$ cat config.mk
export PLATFORM = ihp-sg13g2
export DESIGN_NAME = custom_sync_fifo_flat
export DESIGN_NICKNAME = d
export VERILOG_FILES = /design/src/rtl/custom_sync_fifo_if.sv /design/src/rtl/custom_sync_fifo.sv /design/src/flat_wrapper.sv
export SDC_FILE = /design/constraint.sdc
export NUM_CORES = 1
export LEC_CHECK = 0
export ABC_AREA = 1
export BUFFER_PORTS_ARGS = -buffer_cell sg13g2_buf_2
export CORE_ASPECT_RATIO = 0.6
export CORE_MARGIN = 35
export CORE_UTILIZATION = 65
export CTS_BUF_LIST = sg13g2_buf_4 sg13g2_buf_8 sg13g2_buf_16
export CTS_CLUSTER_DIAMETER = 150
export DETAILED_ROUTE_END_ITERATION = 16
export PLACE_DENSITY_LB_ADDON = 0.1
export SETUP_SLACK_MARGIN = 0.02
export SLEW_MARGIN = 30
export SYNTH_ARGS = -nofsm -noshare
export SYNTH_HDL_FRONTEND = slang
export SYNTH_SLANG_ARGS = --single-unit
export TNS_END_PERCENT = 10
$ cat constraint.sdc
create_clock -name clk_i -period 1.7 [get_ports clk_i]
set_input_delay 0.17 -clock clk_i [delete_from_list [all_inputs] [get_ports clk_i]]
set_output_delay 0.17 -clock clk_i [all_outputs]
set_load 0.01 [all_outputs]
$ cat src/rtl/custom_sync_fifo_if.sv
// ---------------------------------------------------------------------------
// custom_sync_fifo_if
//   Bundles the producer/consumer side of custom_sync_fifo into one port.
//
//   Handshake: a write is accepted on a rising edge when wen=1 and the
//   pre-edge fifo_full=0. A read is accepted on a rising edge when ren=1 and
//   the pre-edge fifo_empty=0. A rejected request is dropped and is not
//   retried. It only raises the sticky overflow/underflow flag. flush=1 on an
//   edge overrides both requests for that edge.
//
//   master : drives din/wen/ren/flush/clr_err, observes data and status
//   slave  : the FIFO itself
// ---------------------------------------------------------------------------
interface custom_sync_fifo_if #(
    parameter int DATADDRSIZE = 8,
    parameter int ADDRSIZE    = 4
);
    logic [DATADDRSIZE-1:0] din;
    logic                   wen;
    logic                   ren;
    logic                   flush;
    logic                   clr_err;
    logic [DATADDRSIZE-1:0] dout;
    logic                   fifo_full;
    logic                   fifo_empty;
    logic                   almost_full;
    logic                   almost_empty;
    logic [ADDRSIZE:0]      fifo_count;
    logic                   overflow;
    logic                   underflow;

    modport master (
        output din, wen, ren, flush, clr_err,
        input  dout, fifo_full, fifo_empty, almost_full, almost_empty,
               fifo_count, overflow, underflow
    );

    modport slave (
        input  din, wen, ren, flush, clr_err,
        output dout, fifo_full, fifo_empty, almost_full, almost_empty,
               fifo_count, overflow, underflow
    );
endinterface

$ cat src/rtl/custom_sync_fifo.sv
// ---------------------------------------------------------------------------
// custom_sync_fifo
//   Single-clock FIFO of 2**ADDRSIZE words of DATADDRSIZE bits. The block has
//   a registered occupancy count and full/empty/almost flags decoded from it.
//   It also has sticky overflow/underflow flags, a synchronous flush, and
//   either a registered read (FWFT=0) or a first-word-fall-through read
//   (FWFT=1).
//
//   Ports:
//     clk_i  : clock, all state changes on the rising edge
//     rst_i  : asynchronous active-high reset
//     bus    : slave side of custom_sync_fifo_if
//              (din, wen, ren, flush, clr_err in; dout, status flags,
//               fifo_count, overflow, underflow out)
// ---------------------------------------------------------------------------
module custom_sync_fifo #(
    parameter int DATADDRSIZE     = 8,
    parameter int ADDRSIZE        = 4,
    parameter int ALMOST_FULL_TH  = 12,
    parameter int ALMOST_EMPTY_TH = 2,
    parameter int FWFT            = 0
) (
    input  logic              clk_i,
    input  logic              rst_i,
    custom_sync_fifo_if.slave bus
);
    localparam int DEPTH = 2 ** ADDRSIZE;
    localparam logic [ADDRSIZE:0] DEPTH_C = (ADDRSIZE + 1)'(DEPTH);
    localparam logic [ADDRSIZE:0] AF_C    = (ADDRSIZE + 1)'(ALMOST_FULL_TH);
    localparam logic [ADDRSIZE:0] AE_C    = (ADDRSIZE + 1)'(ALMOST_EMPTY_TH);

    logic [DATADDRSIZE-1:0] mem_q [DEPTH];

    logic [ADDRSIZE-1:0]    wptr_q, wptr_d;
    logic [ADDRSIZE-1:0]    rptr_q, rptr_d;
    logic [ADDRSIZE:0]      count_q, count_d;
    logic [DATADDRSIZE-1:0] dout_q, dout_d;
    logic                   overflow_q, overflow_d;
    logic                   underflow_q, underflow_d;

    logic full_w, empty_w;
    logic wr_acc, rd_acc;
    logic ovf_set, udf_set;

    // Flags come from the registered count only, so they move on the same
    // edge as fifo_count and never glitch with the request inputs.
    assign full_w  = (count_q == DEPTH_C);
    assign empty_w = (count_q == '0);

    assign wr_acc  = bus.wen && !full_w  && !bus.flush;
    assign rd_acc  = bus.ren && !empty_w && !bus.flush;

    // A flush cycle raises no error even if it sees a full or empty FIFO.
    assign ovf_set = bus.wen && full_w  && !bus.flush;
    assign udf_set = bus.ren && empty_w && !bus.flush;

    always_comb begin
        wptr_d      = wptr_q;
        rptr_d      = rptr_q;
        count_d     = count_q;
        dout_d      = dout_q;
        overflow_d  = overflow_q;
        underflow_d = underflow_q;

        if (bus.flush) begin
            wptr_d  = '0;
            rptr_d  = '0;
            count_d = '0;
            dout_d  = '0;
        end else begin
            if (wr_acc) begin
                wptr_d = wptr_q + ADDRSIZE'(1);
            end
            if (rd_acc) begin
                rptr_d = rptr_q + ADDRSIZE'(1);
                dout_d = mem_q[rptr_q];
            end
            case ({wr_acc, rd_acc})
                2'b10:   count_d = count_q + (ADDRSIZE + 1)'(1);
                2'b01:   count_d = count_q - (ADDRSIZE + 1)'(1);
                default: count_d = count_q;
            endcase
        end

        // In FWFT mode the output is taken straight from memory. The output
        // register then stays at zero.
        if (FWFT != 0) begin
            dout_d = '0;
        end

        // A set condition in the same cycle as clr_err takes priority.
        if (ovf_set) begin
            overflow_d = 1'b1;
        end else if (bus.clr_err) begin
            overflow_d = 1'b0;
        end

        if (udf_set) begin
            underflow_d = 1'b1;
        end else if (bus.clr_err) begin
            underflow_d = 1'b0;
        end
    end

    always_ff @(posedge clk_i or posedge rst_i) begin
        if (rst_i) begin
            wptr_q      <= '0;
            rptr_q      <= '0;
            count_q     <= '0;
            dout_q      <= '0;
            overflow_q  <= 1'b0;
            underflow_q <= 1'b0;
        end else begin
            wptr_q      <= wptr_d;
            rptr_q      <= rptr_d;
            count_q     <= count_d;
            dout_q      <= dout_d;
            overflow_q  <= overflow_d;
            underflow_q <= underflow_d;
        end
    end

    // Storage is deliberately left out of reset.
    always_ff @(posedge clk_i) begin
        if (wr_acc) begin
            mem_q[wptr_q] <= bus.din;
        end
    end

    assign bus.dout         = (FWFT != 0) ? (empty_w ? '0 : mem_q[rptr_q]) : dout_q;
    assign bus.fifo_full    = full_w;
    assign bus.fifo_empty   = empty_w;
    assign bus.almost_full  = (count_q >= AF_C);
    assign bus.almost_empty = (count_q <= AE_C);
    assign bus.fifo_count   = count_q;
    assign bus.overflow     = overflow_q;
    assign bus.underflow    = underflow_q;
endmodule

$ cat src/flat_wrapper.sv
// flat-port wrapper written by rule: the top's interface ports become plain ports
module custom_sync_fifo_flat 
#(
    parameter int DATADDRSIZE     = 8,
    parameter int ADDRSIZE        = 4,
    parameter int ALMOST_FULL_TH  = 12,
    parameter int ALMOST_EMPTY_TH = 2,
    parameter int FWFT            = 0
)
  (clk_i, rst_i, bus_din, bus_wen, bus_ren, bus_flush, bus_clr_err, bus_dout, bus_fifo_full, bus_fifo_empty, bus_almost_full, bus_almost_empty, bus_fifo_count, bus_overflow, bus_underflow);
  custom_sync_fifo_if #(.DATADDRSIZE(DATADDRSIZE), .ADDRSIZE(ADDRSIZE)) bus_i ();
  input  logic clk_i;
  input  logic rst_i;
  input wire logic [$bits(bus_i.din)-1:0] bus_din;
  input wire logic [$bits(bus_i.wen)-1:0] bus_wen;
  input wire logic [$bits(bus_i.ren)-1:0] bus_ren;
  input wire logic [$bits(bus_i.flush)-1:0] bus_flush;
  input wire logic [$bits(bus_i.clr_err)-1:0] bus_clr_err;
  output wire logic [$bits(bus_i.dout)-1:0] bus_dout;
  output wire logic [$bits(bus_i.fifo_full)-1:0] bus_fifo_full;
  output wire logic [$bits(bus_i.fifo_empty)-1:0] bus_fifo_empty;
  output wire logic [$bits(bus_i.almost_full)-1:0] bus_almost_full;
  output wire logic [$bits(bus_i.almost_empty)-1:0] bus_almost_empty;
  output wire logic [$bits(bus_i.fifo_count)-1:0] bus_fifo_count;
  output wire logic [$bits(bus_i.overflow)-1:0] bus_overflow;
  output wire logic [$bits(bus_i.underflow)-1:0] bus_underflow;
  assign bus_i.din = bus_din;
  assign bus_i.wen = bus_wen;
  assign bus_i.ren = bus_ren;
  assign bus_i.flush = bus_flush;
  assign bus_i.clr_err = bus_clr_err;
  assign bus_dout = bus_i.dout;
  assign bus_fifo_full = bus_i.fifo_full;
  assign bus_fifo_empty = bus_i.fifo_empty;
  assign bus_almost_full = bus_i.almost_full;
  assign bus_almost_empty = bus_i.almost_empty;
  assign bus_fifo_count = bus_i.fifo_count;
  assign bus_overflow = bus_i.overflow;
  assign bus_underflow = bus_i.underflow;
  custom_sync_fifo #(.DATADDRSIZE(DATADDRSIZE), .ADDRSIZE(ADDRSIZE), .ALMOST_FULL_TH(ALMOST_FULL_TH), .ALMOST_EMPTY_TH(ALMOST_EMPTY_TH), .FWFT(FWFT)) u_core (.clk_i(clk_i), .rst_i(rst_i), .bus(bus_i));
endmodule
=== After elaboration in Yosys (flattened, before gate mapping) ===
Memories as Yosys holds them, arrays and structs flattened.
Cells that the tools add are included.

* Reduce and logical (&&, ||, !) cells: 17
* Add/sub/neg operators: 4
* Order comparisons: 2
* Equality and inequality tests: 3
* Multiplexer cells: 13

{| class="wikitable"
|+ Operators by type and width
! kind !! number
|-
| 4-bit 2-to-1 mux || 4
|-
| 8-bit 2-to-1 mux || 2
|-
| 5-bit case mux with 2 select lines || 1
|-
| 4-bit by 1-bit adder with 4-bit output (second input constant) || 2
|-
| 1-bit logical AND || 8
|-
| 2-bit nonzero test || 4
|-
| 5-bit by 1-bit adder with 5-bit output (second input constant) || 1
|-
| 5-bit == test (second input constant) || 1
|-
| 5-bit by 4-bit >= comparator with 1-bit output (second input constant) || 1
|-
| 5-bit by 2-bit <= comparator with 1-bit output (second input constant) || 1
|-
| 5-bit logical NOT || 1
|-
| 1-bit 2-to-1 mux || 5
|-
| 5-bit 2-to-1 mux || 1
|-
| 5-bit by 1-bit subtractor with 5-bit output (second input constant) || 1
|-
| 1-bit logical NOT || 3
|-
| 3-bit nonzero test || 1
|-
| 2-bit by 1-bit == test with 1-bit output (second input constant) || 1
|-
| 2-bit == test (second input constant) || 1
|}

* Register bits after elaboration: 23
* Logic and storage cells: 46
* Input port bits: 14
* Output and inout bits: 19
* Memories kept: 1
* Bits in writable memories: 128

{| class="wikitable"
|+ Memory list
! memory !! depth !! bits a word !! read ports !! clocked after memory_dff !! wr ports !! RTL line !! RTL
|-
| u_core.mem_q || 16 || 8 || 1 || 0 || 1 || custom_sync_fifo.sv:32 || <nowiki>logic [DATADDRSIZE-1:0] mem_q [DEPTH];</nowiki>
|}

=== Logic depth before layout (Yosys ltp) ===
Gate-level depths: netlist of run 1.

* Depth after elaboration: 7
* Depth in mapped cells: 12
* Depth with buffers taken out: 12

=== Worst setup path before layout of run 1 ===
OpenSTA, ideal clock, no wires.

* Kind: register to register
* Start: register u_core.count_q[0] (netlist: u_core.bus.fifo_count[0])
* End: register u_core.count_q[3] (netlist: u_core.bus.fifo_count[3])
* Arrival: 1.058 ns
* Cell stages (with the launch flop): 12
* Library setup time: 0.117 ns
* Slack: 0.525 ns
* Data required time: 1.583 ns
* Clock period less this slack: 1.175 ns
* Buffers on the path: 0
* Path through: dfrbpq_1 > nor2_2 > nor2b_2 > nor2_2 > nand2_2 > nor2_2 > a21oi_2 > nor2b_2 > nor3_2 > nor2b_2 > nand2_2 > nand2_2

* Word-level cells in the longest chain between the ends: 7
* Elaborated cells on any way between the ends: 15
* Classes of those cells: add/sub (2); eq/ne (3); mux (2); reduce/logical (8)

{| class="wikitable"
|+ Ends and longest elaborated chain
! element !! RTL line !! RTL
|-
| from (decl) || custom_sync_fifo.sv:36 || <nowiki>logic [ADDRSIZE:0] count_q, count_d;</nowiki>
|-
| from (signal assigned) || custom_sync_fifo.sv:116 || <nowiki>count_q <= count_d;</nowiki>
|-
| 5-bit logical NOT (*) || custom_sync_fifo.sv:48 || <nowiki>assign empty_w = (count_q == '0);</nowiki>
|-
| named net bus_fifo_empty || flat_wrapper.sv:21 || <nowiki>output wire logic [$bits(bus_i.fifo_empty)-1:0] bus_fifo_empty;</nowiki>
|-
| 1-bit logical NOT (*) || custom_sync_fifo.sv:51 || <nowiki>assign rd_acc = bus.ren && !empty_w && !bus.flush;</nowiki>
|-
| 1-bit logical AND (*) (2 in a row) || custom_sync_fifo.sv:51 ||
|-
| 2-bit by 1-bit == test with 1-bit output / 2-bit == test (equally long branches) || custom_sync_fifo.sv:78 || <nowiki>case ({wr_acc, rd_acc})</nowiki>
|-
| 5-bit case mux with 2 select lines || custom_sync_fifo.sv:78 ||
|-
| 5-bit 2-to-1 mux || custom_sync_fifo.sv:65 || <nowiki>if (bus.flush) begin</nowiki>
|}

Mark *: on every way through the listed nets, which the timed path passes. The rest lies on a longest branch.
A chain may end at the register's enable or synchronous reset.

=== Final worst setup path of run 1 ===
* Start: register u_core.rptr_q[0]
* End: register u_core.dout_q[6] (netlist: u_core.bus.dout[6])

* Word-level cells in the longest chain between the ends: 3

{| class="wikitable"
|+ Ends and longest elaborated chain
! element !! RTL line !! RTL
|-
| from (decl) || custom_sync_fifo.sv:35 || <nowiki>logic [ADDRSIZE-1:0] rptr_q, rptr_d;</nowiki>
|-
| from (signal assigned) || custom_sync_fifo.sv:115 || <nowiki>rptr_q <= rptr_d;</nowiki>
|-
| memory read 16 x 8 bit || - ||
|-
| 8-bit 2-to-1 mux || custom_sync_fifo.sv:74 || <nowiki>if (rd_acc) begin</nowiki>
|-
| 8-bit 2-to-1 mux || custom_sync_fifo.sv:65 ||
|-
| to (signal assigned) || custom_sync_fifo.sv:117 || <nowiki>dout_q <= dout_d;</nowiki>
|-
| to (decl) || custom_sync_fifo.sv:37 || <nowiki>logic [DATADDRSIZE-1:0] dout_q, dout_d;</nowiki>
|}

No other way between the ends. The select of a mux whose other input is x is not followed.

==> results.yml, run 1 <==
power_and_ir_drop:
  leakage_nw: 321
  power_density_nw_per_um2: 746
  vdd_drop_max_uv: 8210
logic_synthesis:
  syn_area_per_cell_sq_um: 16.4
  number_of_warnings_issued_by_yosys: 1
  portion_of_the_post_synthesis_area_used_by_sequential_elements_pct: 56.5
  yosys_register_bits: 151
  syn-cell-area_sq_um: 13100
  yosys.cell_types.count: 31
  dominantRegCellSynth: "sg13g2_dfrbpq_1"
  synthCells: 797
worst_setup_path:
  reg2reg_setup_slack_ns: 0.1
  crit_arrival_ns: 1.84
  r2r.worst_path.cells: 10
  worstSetupEndpointType: "flop"
  critical_path_required_ns: 1.94
  critical_path.reg2reg.startpoint: "u_core.rptr_q[0]$_DFFE_PP0P_"
  setup.worst_path.start_class: "flop"
  critPathMaxFanout: 8
  critPathKind: "reg -> reg"
  crit-reg2reg-capture: "u_core.bus.dout[6]$_DFFE_PP0P_"
clock_network:
  numCtsBuffers: 49
  post-cts-setup-buffers: 0
  worst_skew_pair.late_latency_ns: 0.37
  cts_tree: "built"
  cts.htree.levels: 5
  clock_path_buffers: 3
  clockRootBuffer: "sg13g2_buf_8"
  register_clock_pin_slew_on_the_reported_worst_setup_and_hold_paths_ns: 0.02
  cts_num_sinks: 151
sta:
  fanout_violations: 1
  timing.clock.skew_ns: 0.00530
  worst-slew-pin-transition_ns: 0.469
  period_needed_ns: 1.60
  unrepaired_setup_endpoints_after_global_routing: "no"
  final_total_negative_setup_slack_ns: 0
  slew_headroom_pct: 81.3
  setup_viol: 0
  fmax_mhz: 624
  report.final.slew_viol_count: 0
  hold_viol: 0
  final.period_utilization_pct: 94.3
floorplan:
  initial_utilization_pct: 67.6
  num_tap_cells: 0
  pin_count: 33
  core_region_area_sq_um: 19400
  die_height_um: 180
  total_die_area_sq_um: 45500
  number_of_rows_created_at_floorplan: 28
  fp.dieW_um: 253
routing:
  route.detailed.vias_per_inst: 6.27
  route.detailed.wl_per_inst_um: 28.3
  detail_route.drc_violations: 0
  dr.pass1.iters: 5
  initialDrtViolationCount: 477
  metal4RoutedLength_um: 1860
  routed_wl_um: 29900
  routed-wl-metal3_um: 14200
  wl_metal2_um: 13700
  route.antenna.remaining_nets: 0
  num_vias: 6621
hold_path:
  hold_start: "bus_din[0]"
  worst_hold_path_type: "in -> reg"
  number_of_cells_on_the_worst_hold_path: 3
  hold_end: "u_core.mem_q[6][0]$_DFFE_PP_"
run_status:
  status: "complete, but fails checks"
  violations: "max-fanout violations"
global_route:
  maximum_number_of_pins_on_one_net_before_global_route_repair: 17
  combined_global_route_utilization_of_all_metal_layers_pct: 8.57
  antenna_found_initial: 0
  global_route_wire_length_before_repair_um: 45300
  grt_pass1_vias: 6577
  global_route.overflow_total: 0
finish:
  final_layout_size_suffix_gt1_share_pct: 13.2
  layout_commonest_cell: "sg13g2_dfrbpq_1"
  n_fill_cell: 720
  areaGrowthSynthToFinish_pct: 22.8
  finalNonFillerCells: 1056
  n_antenna_cell: 0
  number_of_nets_in_the_finished_design: 1063
  layout.cells.most_common_list: "151 x sg13g2_dfrbpq_1, 150 x sg13g2_nand2_1, 147 x sg13g2_o21ai_1, 128 x sg13g2_tiehi"
job:
  maxCapViolCount: 0
placed_design:
  buffer_ports.inserted: 32
  gp_congestion: 0.519
  numPlacedInstances: 996
  dpl.hpwl_um: 22200
[final cells by class]
cell class	instances	area, sq um	share of cell area [%]
Timing Repair Buffer	123	1000	6.22
Inverter	32	187	1.16
Sequential cell	151	7400	46.0
Clock inverter	9	49.0	0.305
Clock buffer	49	1500	9.36
Multi-Input combinational cell	564	5010	31.2
Tie cell	128	929	5.78
[power breakdown]
part	total, mW	switching (mW)	internal, mW
clock	4.05	1.24	2.80
combinational	1.99	1.24	0.744
sequential	5.96	0.314	5.64
total	12.0	2.80	9.19
[flip-flops by register name, indices dropped and copies added (netlist names)]
| register | cells |
|---|---|
| u_core.mem_q | 128 |
| u_core.bus.dout | 8 |
| u_core.bus.fifo_count | 5 |
| u_core.rptr_q | 4 |
| u_core.wptr_q | 4 |
| u_core.bus.overflow | 1 |
| u_core.bus.underflow | 1 |
[layer usage]
layer	share of wire (%)	track usage [%]	up-vias
Metal1	-	-	3191
Metal2	46	20.0	3076
Metal3	47	14.7	337
Metal4	6.2	0.231	17
Metal5	0.50	0.0670	-
[cell usage after synthesis, types with 3 or more instances]
cell             instances  area share (%)
sg13g2_dfrbpq_1        151              57
sg13g2_nand2_1         150             8.3
sg13g2_o21ai_1         147              10
sg13g2_nand3_1          81             5.6
sg13g2_nand2b_1         67             4.6
sg13g2_a21oi_1          35             2.4
sg13g2_inv_1            27             1.1
sg13g2_buf_1            26             1.4
sg13g2_nand2_2          25             2.1
sg13g2_a22oi_1          14             1.2
sg13g2_buf_2            14            0.97
sg13g2_nor2_2            9            0.75
sg13g2_buf_4             7            0.78
sg13g2_nor2_1            7            0.39
sg13g2_nor3_1            5            0.35
sg13g2_and2_1            4            0.28
sg13g2_inv_2             4            0.22
sg13g2_nor2b_2           4            0.39
sg13g2_nor3_2            4            0.50
sg13g2_a21oi_2           3            0.33
[per-stage QoR]
step | cell area [sq um] | worst slack [ns] | utilization [%] | power, mW | hold WS (ns)
floorplan | 14000 | 0.525 | - | 7.13 | 0.244
global placement | 14500 | 0.256 | 74.8 | 7.73 | 0.275
detailed placement | 14500 | 0.200 | 74.8 | 7.84 | 0.280
CTS | 16100 | 0.114 | 83.0 | 11.9 | 0.0253
global route | 16100 | 0.0414 | 83.0 | 12.3 | 0.0266
finish | 16100 | 0.0965 | 83.0 | 12.0 | 0.0384
[critical path, cell delays in order (launching register included)]
cell	delay, ns
sg13g2_dfrbpq_1	0.28
sg13g2_buf_1	0.18
sg13g2_inv_1	0.07
sg13g2_buf_1	0.17
sg13g2_buf_2	0.18
sg13g2_nand2b_1	0.06
sg13g2_nand3_1	0.09
sg13g2_nand3_1	0.08
sg13g2_nand3_1	0.17
sg13g2_and2_1	0.12
sg13g2_o21ai_1	0.07
[what timing repair did]
item                       CTS  global route
hold buffers                 2             0
gates resized for setup      0             1
setup endpoints to repair    0             3
hold endpoints to repair     3             0
[cell families after synthesis]
kind of cell              Yosys count  share of synthesized area (%)
and+or+nand+nor                   361                           23.7
AOI/OAI and AO/OA                 202                           14.4
DFF                               151                           56.5
buffers and inverters              81                           5.14
xor gates and xnor gates            1                          0.111
other                               1                         0.0555
[worst max path at each step]
stage | startpoint | to | slack [ns] | cells after the start
after floorplan | u_core.bus.fifo_count[0]$_DFFE_PP0P_ | u_core.bus.fifo_count[3]$_DFFE_PP0P_ | 0.52 | 11
after global placement | u_core.rptr_q[0]$_DFFE_PP0P_ | u_core.bus.dout[6]$_DFFE_PP0P_ | 0.26 | 10
after detailed placement | u_core.rptr_q[0]$_DFFE_PP0P_ | u_core.bus.dout[4]$_DFFE_PP0P_ | 0.20 | 10
after CTS | u_core.rptr_q[0]$_DFFE_PP0P_ | u_core.bus.dout[6]$_DFFE_PP0P_ | 0.11 | 10
after global routing | u_core.rptr_q[0]$_DFFE_PP0P_ | u_core.bus.dout[6]$_DFFE_PP0P_ | 0.04 | 10
final | u_core.rptr_q[0]$_DFFE_PP0P_ | u_core.bus.dout[6]$_DFFE_PP0P_ | 0.1 | 10
(Power assumes the default switching activity.)
==> inputs of run 2 (changes only) <==
--- a/config.mk
+++ b/config.mk
@@ -13,7 +13,7 @@
 export CTS_BUF_LIST = sg13g2_buf_4 sg13g2_buf_8 sg13g2_buf_16
 export CTS_CLUSTER_DIAMETER = 150
 export DETAILED_ROUTE_END_ITERATION = 16
-export PLACE_DENSITY_LB_ADDON = 0.1
+export PLACE_DENSITY = 0.9
 export SETUP_SLACK_MARGIN = 0.02
 export SLEW_MARGIN = 30
 export SYNTH_ARGS = -nofsm -noshare
==> results.yml, run 2 (synthesis results as in run 1) <==
run_status:
  status: "complete, but fails checks"
  violations: "max-fanout violations"
placed_design:
  dp_worst_setup_slack_ns: 0.274
  numPlacedInstances: 993
  buffer_ports.inserted: 32
  gp_congestion: 0.534
  dpl.hpwl_um: 20900
finish:
  layout.cells.most_common_list: "151 x sg13g2_dfrbpq_1, 150 x sg13g2_nand2_1, 147 x sg13g2_o21ai_1, 128 x sg13g2_tiehi, 84 x sg13g2_buf_1"
  areaGrowthSynthToFinish_pct: 22.6
  registers.top_by_ff_count: "u_core.mem_q"
  number_of_nets_in_the_finished_design: 1060
  largest_register_ffs: 128
  final_layout_size_suffix_gt1_share_pct: 12.6
  layout_commonest_cell: "sg13g2_dfrbpq_1"
  n_antenna_cell: 0
  finalNonFillerCells: 1053
sta:
  fmax_mhz: 668
  period_needed_ns: 1.50
  worst-slew-pin-transition_ns: 0.405
  fanout_violations: 1
  final_total_negative_setup_slack_ns: 0
  least_setup_slack_across_all_paths_after_layout_ns: 0.203
  setup_viol: 0
  slew_headroom_pct: 83.8
  final.period_utilization_pct: 88.1
  unrepaired_setup_endpoints_after_global_routing: "no"
  hold_viol: 0
  timing.clock.skew_ns: 0.0136
  report.final.slew_viol_count: 0
worst_setup_path:
  cpLargestDelayFamily: "buffers and inverters"
  cp.depth: 8
  crit_top_cell: "sg13g2_nand3_1"
  critical_path_buf_inv_count: 3
  worstSetupEndpointType: "flop"
  crit_path_top_delay_cell: "sg13g2_buf_1"
  cp_cell_sequence: "inv_1 > buf_1 > buf_1 > nand3_1 > nand3_1 > nand3_1 > and2_1 > o21ai_1"
  critPathKind: "reg -> reg"
  critical_path_required_ns: 1.93
  setup.worst_path.start_class: "flop"
  crit_arrival_ns: 1.72
  critPathMaxFanout: 8
  critical_path.max_stage_delay_ns: 0.22
  r2r.worst_path.cells: 8
global_route:
  antenna_found_initial: 0
  combined_global_route_utilization_of_all_metal_layers_pct: 8.32
  global_route_wire_length_before_repair_um: 44400
  global_route.overflow_total: 0
  maximum_number_of_pins_on_one_net_before_global_route_repair: 17
  grt_pass1_vias: 6595
floorplan:
  number_of_rows_created_at_floorplan: 28
  num_tap_cells: 0
  pin_count: 33
  core_region_area_sq_um: 19400
  total_die_area_sq_um: 45500
  fp.dieW_um: 253
  initial_utilization_pct: 67.6
  die_height_um: 180
hold_path:
  number_of_cells_on_the_worst_hold_path: 3
  worst_hold_path_type: "in -> reg"
routing:
  initialDrtViolationCount: 421
  metal4RoutedLength_um: 1480
  detail_route.drc_violations: 0
  route.antenna.remaining_nets: 0
  dr.pass1.iters: 5
  route.detailed.vias_per_inst: 6.11
  route.detailed.wl_per_inst_um: 27.0
  routed_wl_um: 28500
  num_vias: 6429
  wl_metal2_um: 13000
  routed-wl-metal3_um: 13800
power_and_ir_drop:
  power_density_nw_per_um2: 744
  clock_share_of_power_pct: 33.9
  leakage_nw: 324
  power_mw: 11.9
  vdd_drop_max_uv: 9810
  switching_share_pct: 22.9
  p_switching_mw: 2.74
  pwr-share-seq_pct: 49.6
  power.combinational.fraction_pct: 16.6
  cellInternalPower_mw: 9.20
clock_network:
  clock_path_buffers: 3
  numCtsBuffers: 49
  register_clock_pin_slew_on_the_reported_worst_setup_and_hold_paths_ns: 0.03
  cts.htree.levels: 5
  cts_tree: "built"
  cts_num_sinks: 151
  worst_skew_pair.late_latency_ns: 0.38
  post-cts-setup-buffers: 0
  clockRootBuffer: "sg13g2_buf_8"
  cts-resized-gates: 0
job:
  maxCapViolCount: 0
-- run 2: cell types whose count changed in the layout (fill, tap and decap cells not counted) --
cell,delta
sg13g2_buf_2,-4
sg13g2_buf_1,+3
sg13g2_buf_4,-3
sg13g2_buf_8,+1
-- run 2: area by class of cell --
cell class	instances	area (sq um)
tie	128	929
inverter	32	187
clock buffer	49	1500
fill	719	3320
clock inverter	9	49.0
sequential	151	7400
timing repair buffer	120	965
multi-input combinational	564	5010
-- run 2: worst paths after layout --
kind | startpoint | endpoint | slack (ns)
worst max-delay path | u_core.rptr_q[1]$_DFFE_PP0P_ | u_core.bus.dout[4]$_DFFE_PP0P_ | 0.20
worst min-delay path | bus_din[4] | u_core.mem_q[0][4]$_DFFE_PP_ | 0.04
worst max register to register | u_core.rptr_q[1]$_DFFE_PP0P_ | u_core.bus.dout[4]$_DFFE_PP0P_ | 0.20
worst min register to register | u_core.mem_q[0][2]$_DFFE_PP_ | u_core.mem_q[0][2]$_DFFE_PP_ | 0.28
max in group asynchronous | rst_i | u_core.rptr_q[1]$_DFFE_PP0P_ | 1.22
min in group asynchronous | rst_i | u_core.wptr_q[3]$_DFFE_PP0P_ | 0.15
-- run 2: stage by stage --
stage                     hold WS (ns)  cell area, sq um  util, %
after global routing            0.0234             16000     82.9
after floorplan                  0.244             14000        -
after global placement           0.275             14500     74.7
final                           0.0384             16000     82.9
after CTS                      0.00733             16000     82.8
after detailed placement         0.279             14500     74.7
-- run 2: power by group through the flow --
stage | sequential, mW | clock (mW) | combinational, mW
floorplan | 5.86 | 0 | 1.27
global placement | 5.92 | 0 | 1.82
detailed placement | 5.94 | 0 | 1.88
CTS | 5.91 | 4.04 | 1.94
global route | 5.95 | 4.20 | 2.17
finish | 5.92 | 4.04 | 1.98
-- run 2: what timing repair did --
| action | CTS | global route |
|---|---|---|
| endpoints found under the hold margin | 2 | 1 |
| hold buffers | 1 | 1 |
| setup endpoints to repair | 0 | 0 |
-- run 2: tightest hold or removal path, stage by stage --
cell	delay [ns]
sg13g2_buf_2	0.06
sg13g2_inv_1	0.06
sg13g2_o21ai_1	0.08
-- run 2: layer usage --
layer	part of all wire (%)	vias to the layer above	global-route usage, %
Metal1	-	3185	-
Metal5	0.51	-	0
Metal4	5.2	17	0.279
Metal2	46	2957	18.6
Metal3	49	270	14.9
==> inputs of run 3 (changes only) <==
--- a/config.mk
+++ b/config.mk
@@ -8,12 +8,12 @@
 export ABC_AREA = 1
 export BUFFER_PORTS_ARGS = -buffer_cell sg13g2_buf_2
 export CORE_ASPECT_RATIO = 0.6
-export CORE_MARGIN = 35
+export CORE_MARGIN = 18
 export CORE_UTILIZATION = 65
 export CTS_BUF_LIST = sg13g2_buf_4 sg13g2_buf_8 sg13g2_buf_16
 export CTS_CLUSTER_DIAMETER = 150
 export DETAILED_ROUTE_END_ITERATION = 16
-export PLACE_DENSITY = 0.9
+export PLACE_DENSITY = 0.87
 export SETUP_SLACK_MARGIN = 0.02
 export SLEW_MARGIN = 30
 export SYNTH_ARGS = -nofsm -noshare
==> results.yml, run 3 (synthesis results as in run 1) <==
floorplan:
  total_die_area_sq_um: 32000
  num_tap_cells: 0
  pin_count: 33
  number_of_rows_created_at_floorplan: 28
  initial_utilization_pct: 67.6
  die_height_um: 146
  fp.dieW_um: 219
  core_region_area_sq_um: 19400
global_route:
  global_route_wire_length_before_repair_um: 46700
  antenna_found_initial: 0
  global_route.overflow_total: 0
  grt_pass1_vias: 6660
  combined_global_route_utilization_of_all_metal_layers_pct: 12.6
  maximum_number_of_pins_on_one_net_before_global_route_repair: 17
clock_network:
  cts_tree: "built"
  cts-resized-gates: 0
  register_clock_pin_slew_on_the_reported_worst_setup_and_hold_paths_ns: 0.03
  clockRootBuffer: "sg13g2_buf_8"
  cts.htree.levels: 5
  worst_skew_pair.late_latency_ns: 0.37
  clock_path_buffers: 3
  holdBufCountCts: 2
  numCtsBuffers: 49
  cts_num_sinks: 151
  post-cts-setup-buffers: 0
power_and_ir_drop:
  vdd_drop_max_uv: 11300
  power_density_nw_per_um2: 750
  leakage_nw: 332
  power_mw: 12.1
worst_setup_path:
  setup.worst_path.start_class: "flop"
  crit_top_cell: "sg13g2_nand2_2"
  worstSetupEndpointType: "flop"
  critPathKind: "reg -> reg"
  critPathMaxFanout: 8
  critical_path.max_stage_delay_ns: 0.25
  critical_path_required_ns: 1.93
  cp_cell_sequence: "nor2_2 > nand3_1 > nand2_2 > inv_4 > nand2_2 > nor2_2 > nand2_2 > buf_1 > o21ai_1"
  crit_arrival_ns: 1.76
  crit_path_top_delay_cell: "sg13g2_dfrbpq_1"
routing:
  routed_wl_um: 30200
  route.antenna.remaining_nets: 0
  initialDrtViolationCount: 470
  num_vias: 6720
  detail_route.drc_violations: 0
  route.detailed.wl_per_inst_um: 28.6
  route.detailed.vias_per_inst: 6.37
  dr.pass1.iters: 5
placed_design:
  dpl_cell_area_sq_um: 14500
  dpl.hpwl_um: 21600
  buffer_ports.inserted: 32
  dp_worst_setup_slack_ns: 0.264
  gp_congestion: 0.478
sta:
  fanout_violations: 1
  unrepaired_setup_endpoints_after_global_routing: "no"
  report.final.slew_viol_count: 0
  final_total_negative_setup_slack_ns: 0
  worst-slew-pin-transition_ns: 0.549
  least_setup_slack_across_all_paths_after_layout_ns: 0.171
  setup_viol: 0
  final.period_utilization_pct: 90.0
  fmax_mhz: 654
  hold_viol: 0
  period_needed_ns: 1.53
  timing.clock.skew_ns: 0.00594
  slew_headroom_pct: 78.1
hold_path:
  worst_hold_path_type: "in -> reg"
finish:
  number_of_nets_in_the_finished_design: 1062
  largest_register_ffs: 128
  n_antenna_cell: 0
  final_layout_size_suffix_gt1_share_pct: 13.2
  areaGrowthSynthToFinish_pct: 22.9
  layout_commonest_cell: "sg13g2_dfrbpq_1"
  final_standard_cell_area_without_fillers_sq_um: 16100
  registers.top_by_ff_count: "u_core.mem_q"
  layout.cells.most_common_list: "151 x sg13g2_dfrbpq_1, 150 x sg13g2_nand2_1, 147 x sg13g2_o21ai_1, 128 x sg13g2_tiehi, 81 x sg13g2_nand3_1"
run_status:
  status: "complete, but fails checks"
  violations: "max-fanout violations"
job:
  maxCapViolCount: 0
==> run 3: changes by cell type in the layout (fill, tap and decap cells not counted), sizes merged <==
cell	previous run	this run
buf	167	169
==> run 3: final cells by class <==
type                            count  area [sq um]
Tie cell                          128           929
Clock buffer                       49          1500
Clock inverter                      9          49.0
Fill cell                         672          3270
Sequential cell                   151          7400
Multi-Input combinational cell    564          5010
Timing Repair Buffer              122          1010
Inverter                           32           187
==> run 3: critical path, delay by kind of cell (launching register included) <==
kind | cells | cell delay, ns
flip-flops | 1 | 0.25
AND/OR/NAND/NOR | 6 | 0.77
AO/OA/AOI/OAI | 1 | 0.12
buffers and inverters | 2 | 0.25
==> run 3: through the flow <==
stage | util (%) | hold slack [ns] | std cells
after global placement | 74.9 | 0.275 | 995
after floorplan | - | 0.244 | 924
after global routing | 83.1 | 0.0425 | 1055
after detailed placement | 74.9 | 0.279 | 995
after CTS | 83.1 | 0.0324 | 1055
final | 83.1 | 0.0428 | 1055
==> run 3: power by group <==
part           internal, mW  switching (mW)  total, mW
clock                  2.80            1.27       4.07
combinational         0.770            1.28       2.05
sequential             5.64           0.307       5.95
total                  9.21            2.85       12.1
==> run 3: layer usage <==
metal	up-vias	track usage [%]	wire, um	share of wire (%)
Metal2	3112	29.3	13600	45
Metal3	412	20.9	14000	47
Metal5	-	0.0977	190	0.63
Metal1	3179	-	-	-
Metal4	17	1.06	2380	7.9
==> run 3: worst paths after layout <==
path / from / end / slack (ns) / cells after the start
max: u_core.bus.fifo_count[0]$_DFFE_PP0P_ / u_core.mem_q[12][7]$_DFFE_PP_ / 0.17 / 9
min: bus_din[4] / u_core.mem_q[6][4]$_DFFE_PP_ / 0.04 / 3
max reg2reg: u_core.bus.fifo_count[0]$_DFFE_PP0P_ / u_core.mem_q[12][7]$_DFFE_PP_ / 0.17 / 9
min reg2reg: u_core.mem_q[8][6]$_DFFE_PP_ / u_core.mem_q[8][6]$_DFFE_PP_ / 0.29 / 2
max in group asynchronous: rst_i / u_core.bus.fifo_count[3]$_DFFE_PP0P_ / 1.20 / 3
min in group asynchronous: rst_i / u_core.bus.dout[1]$_DFFE_PP0P_ / 0.24 / 2
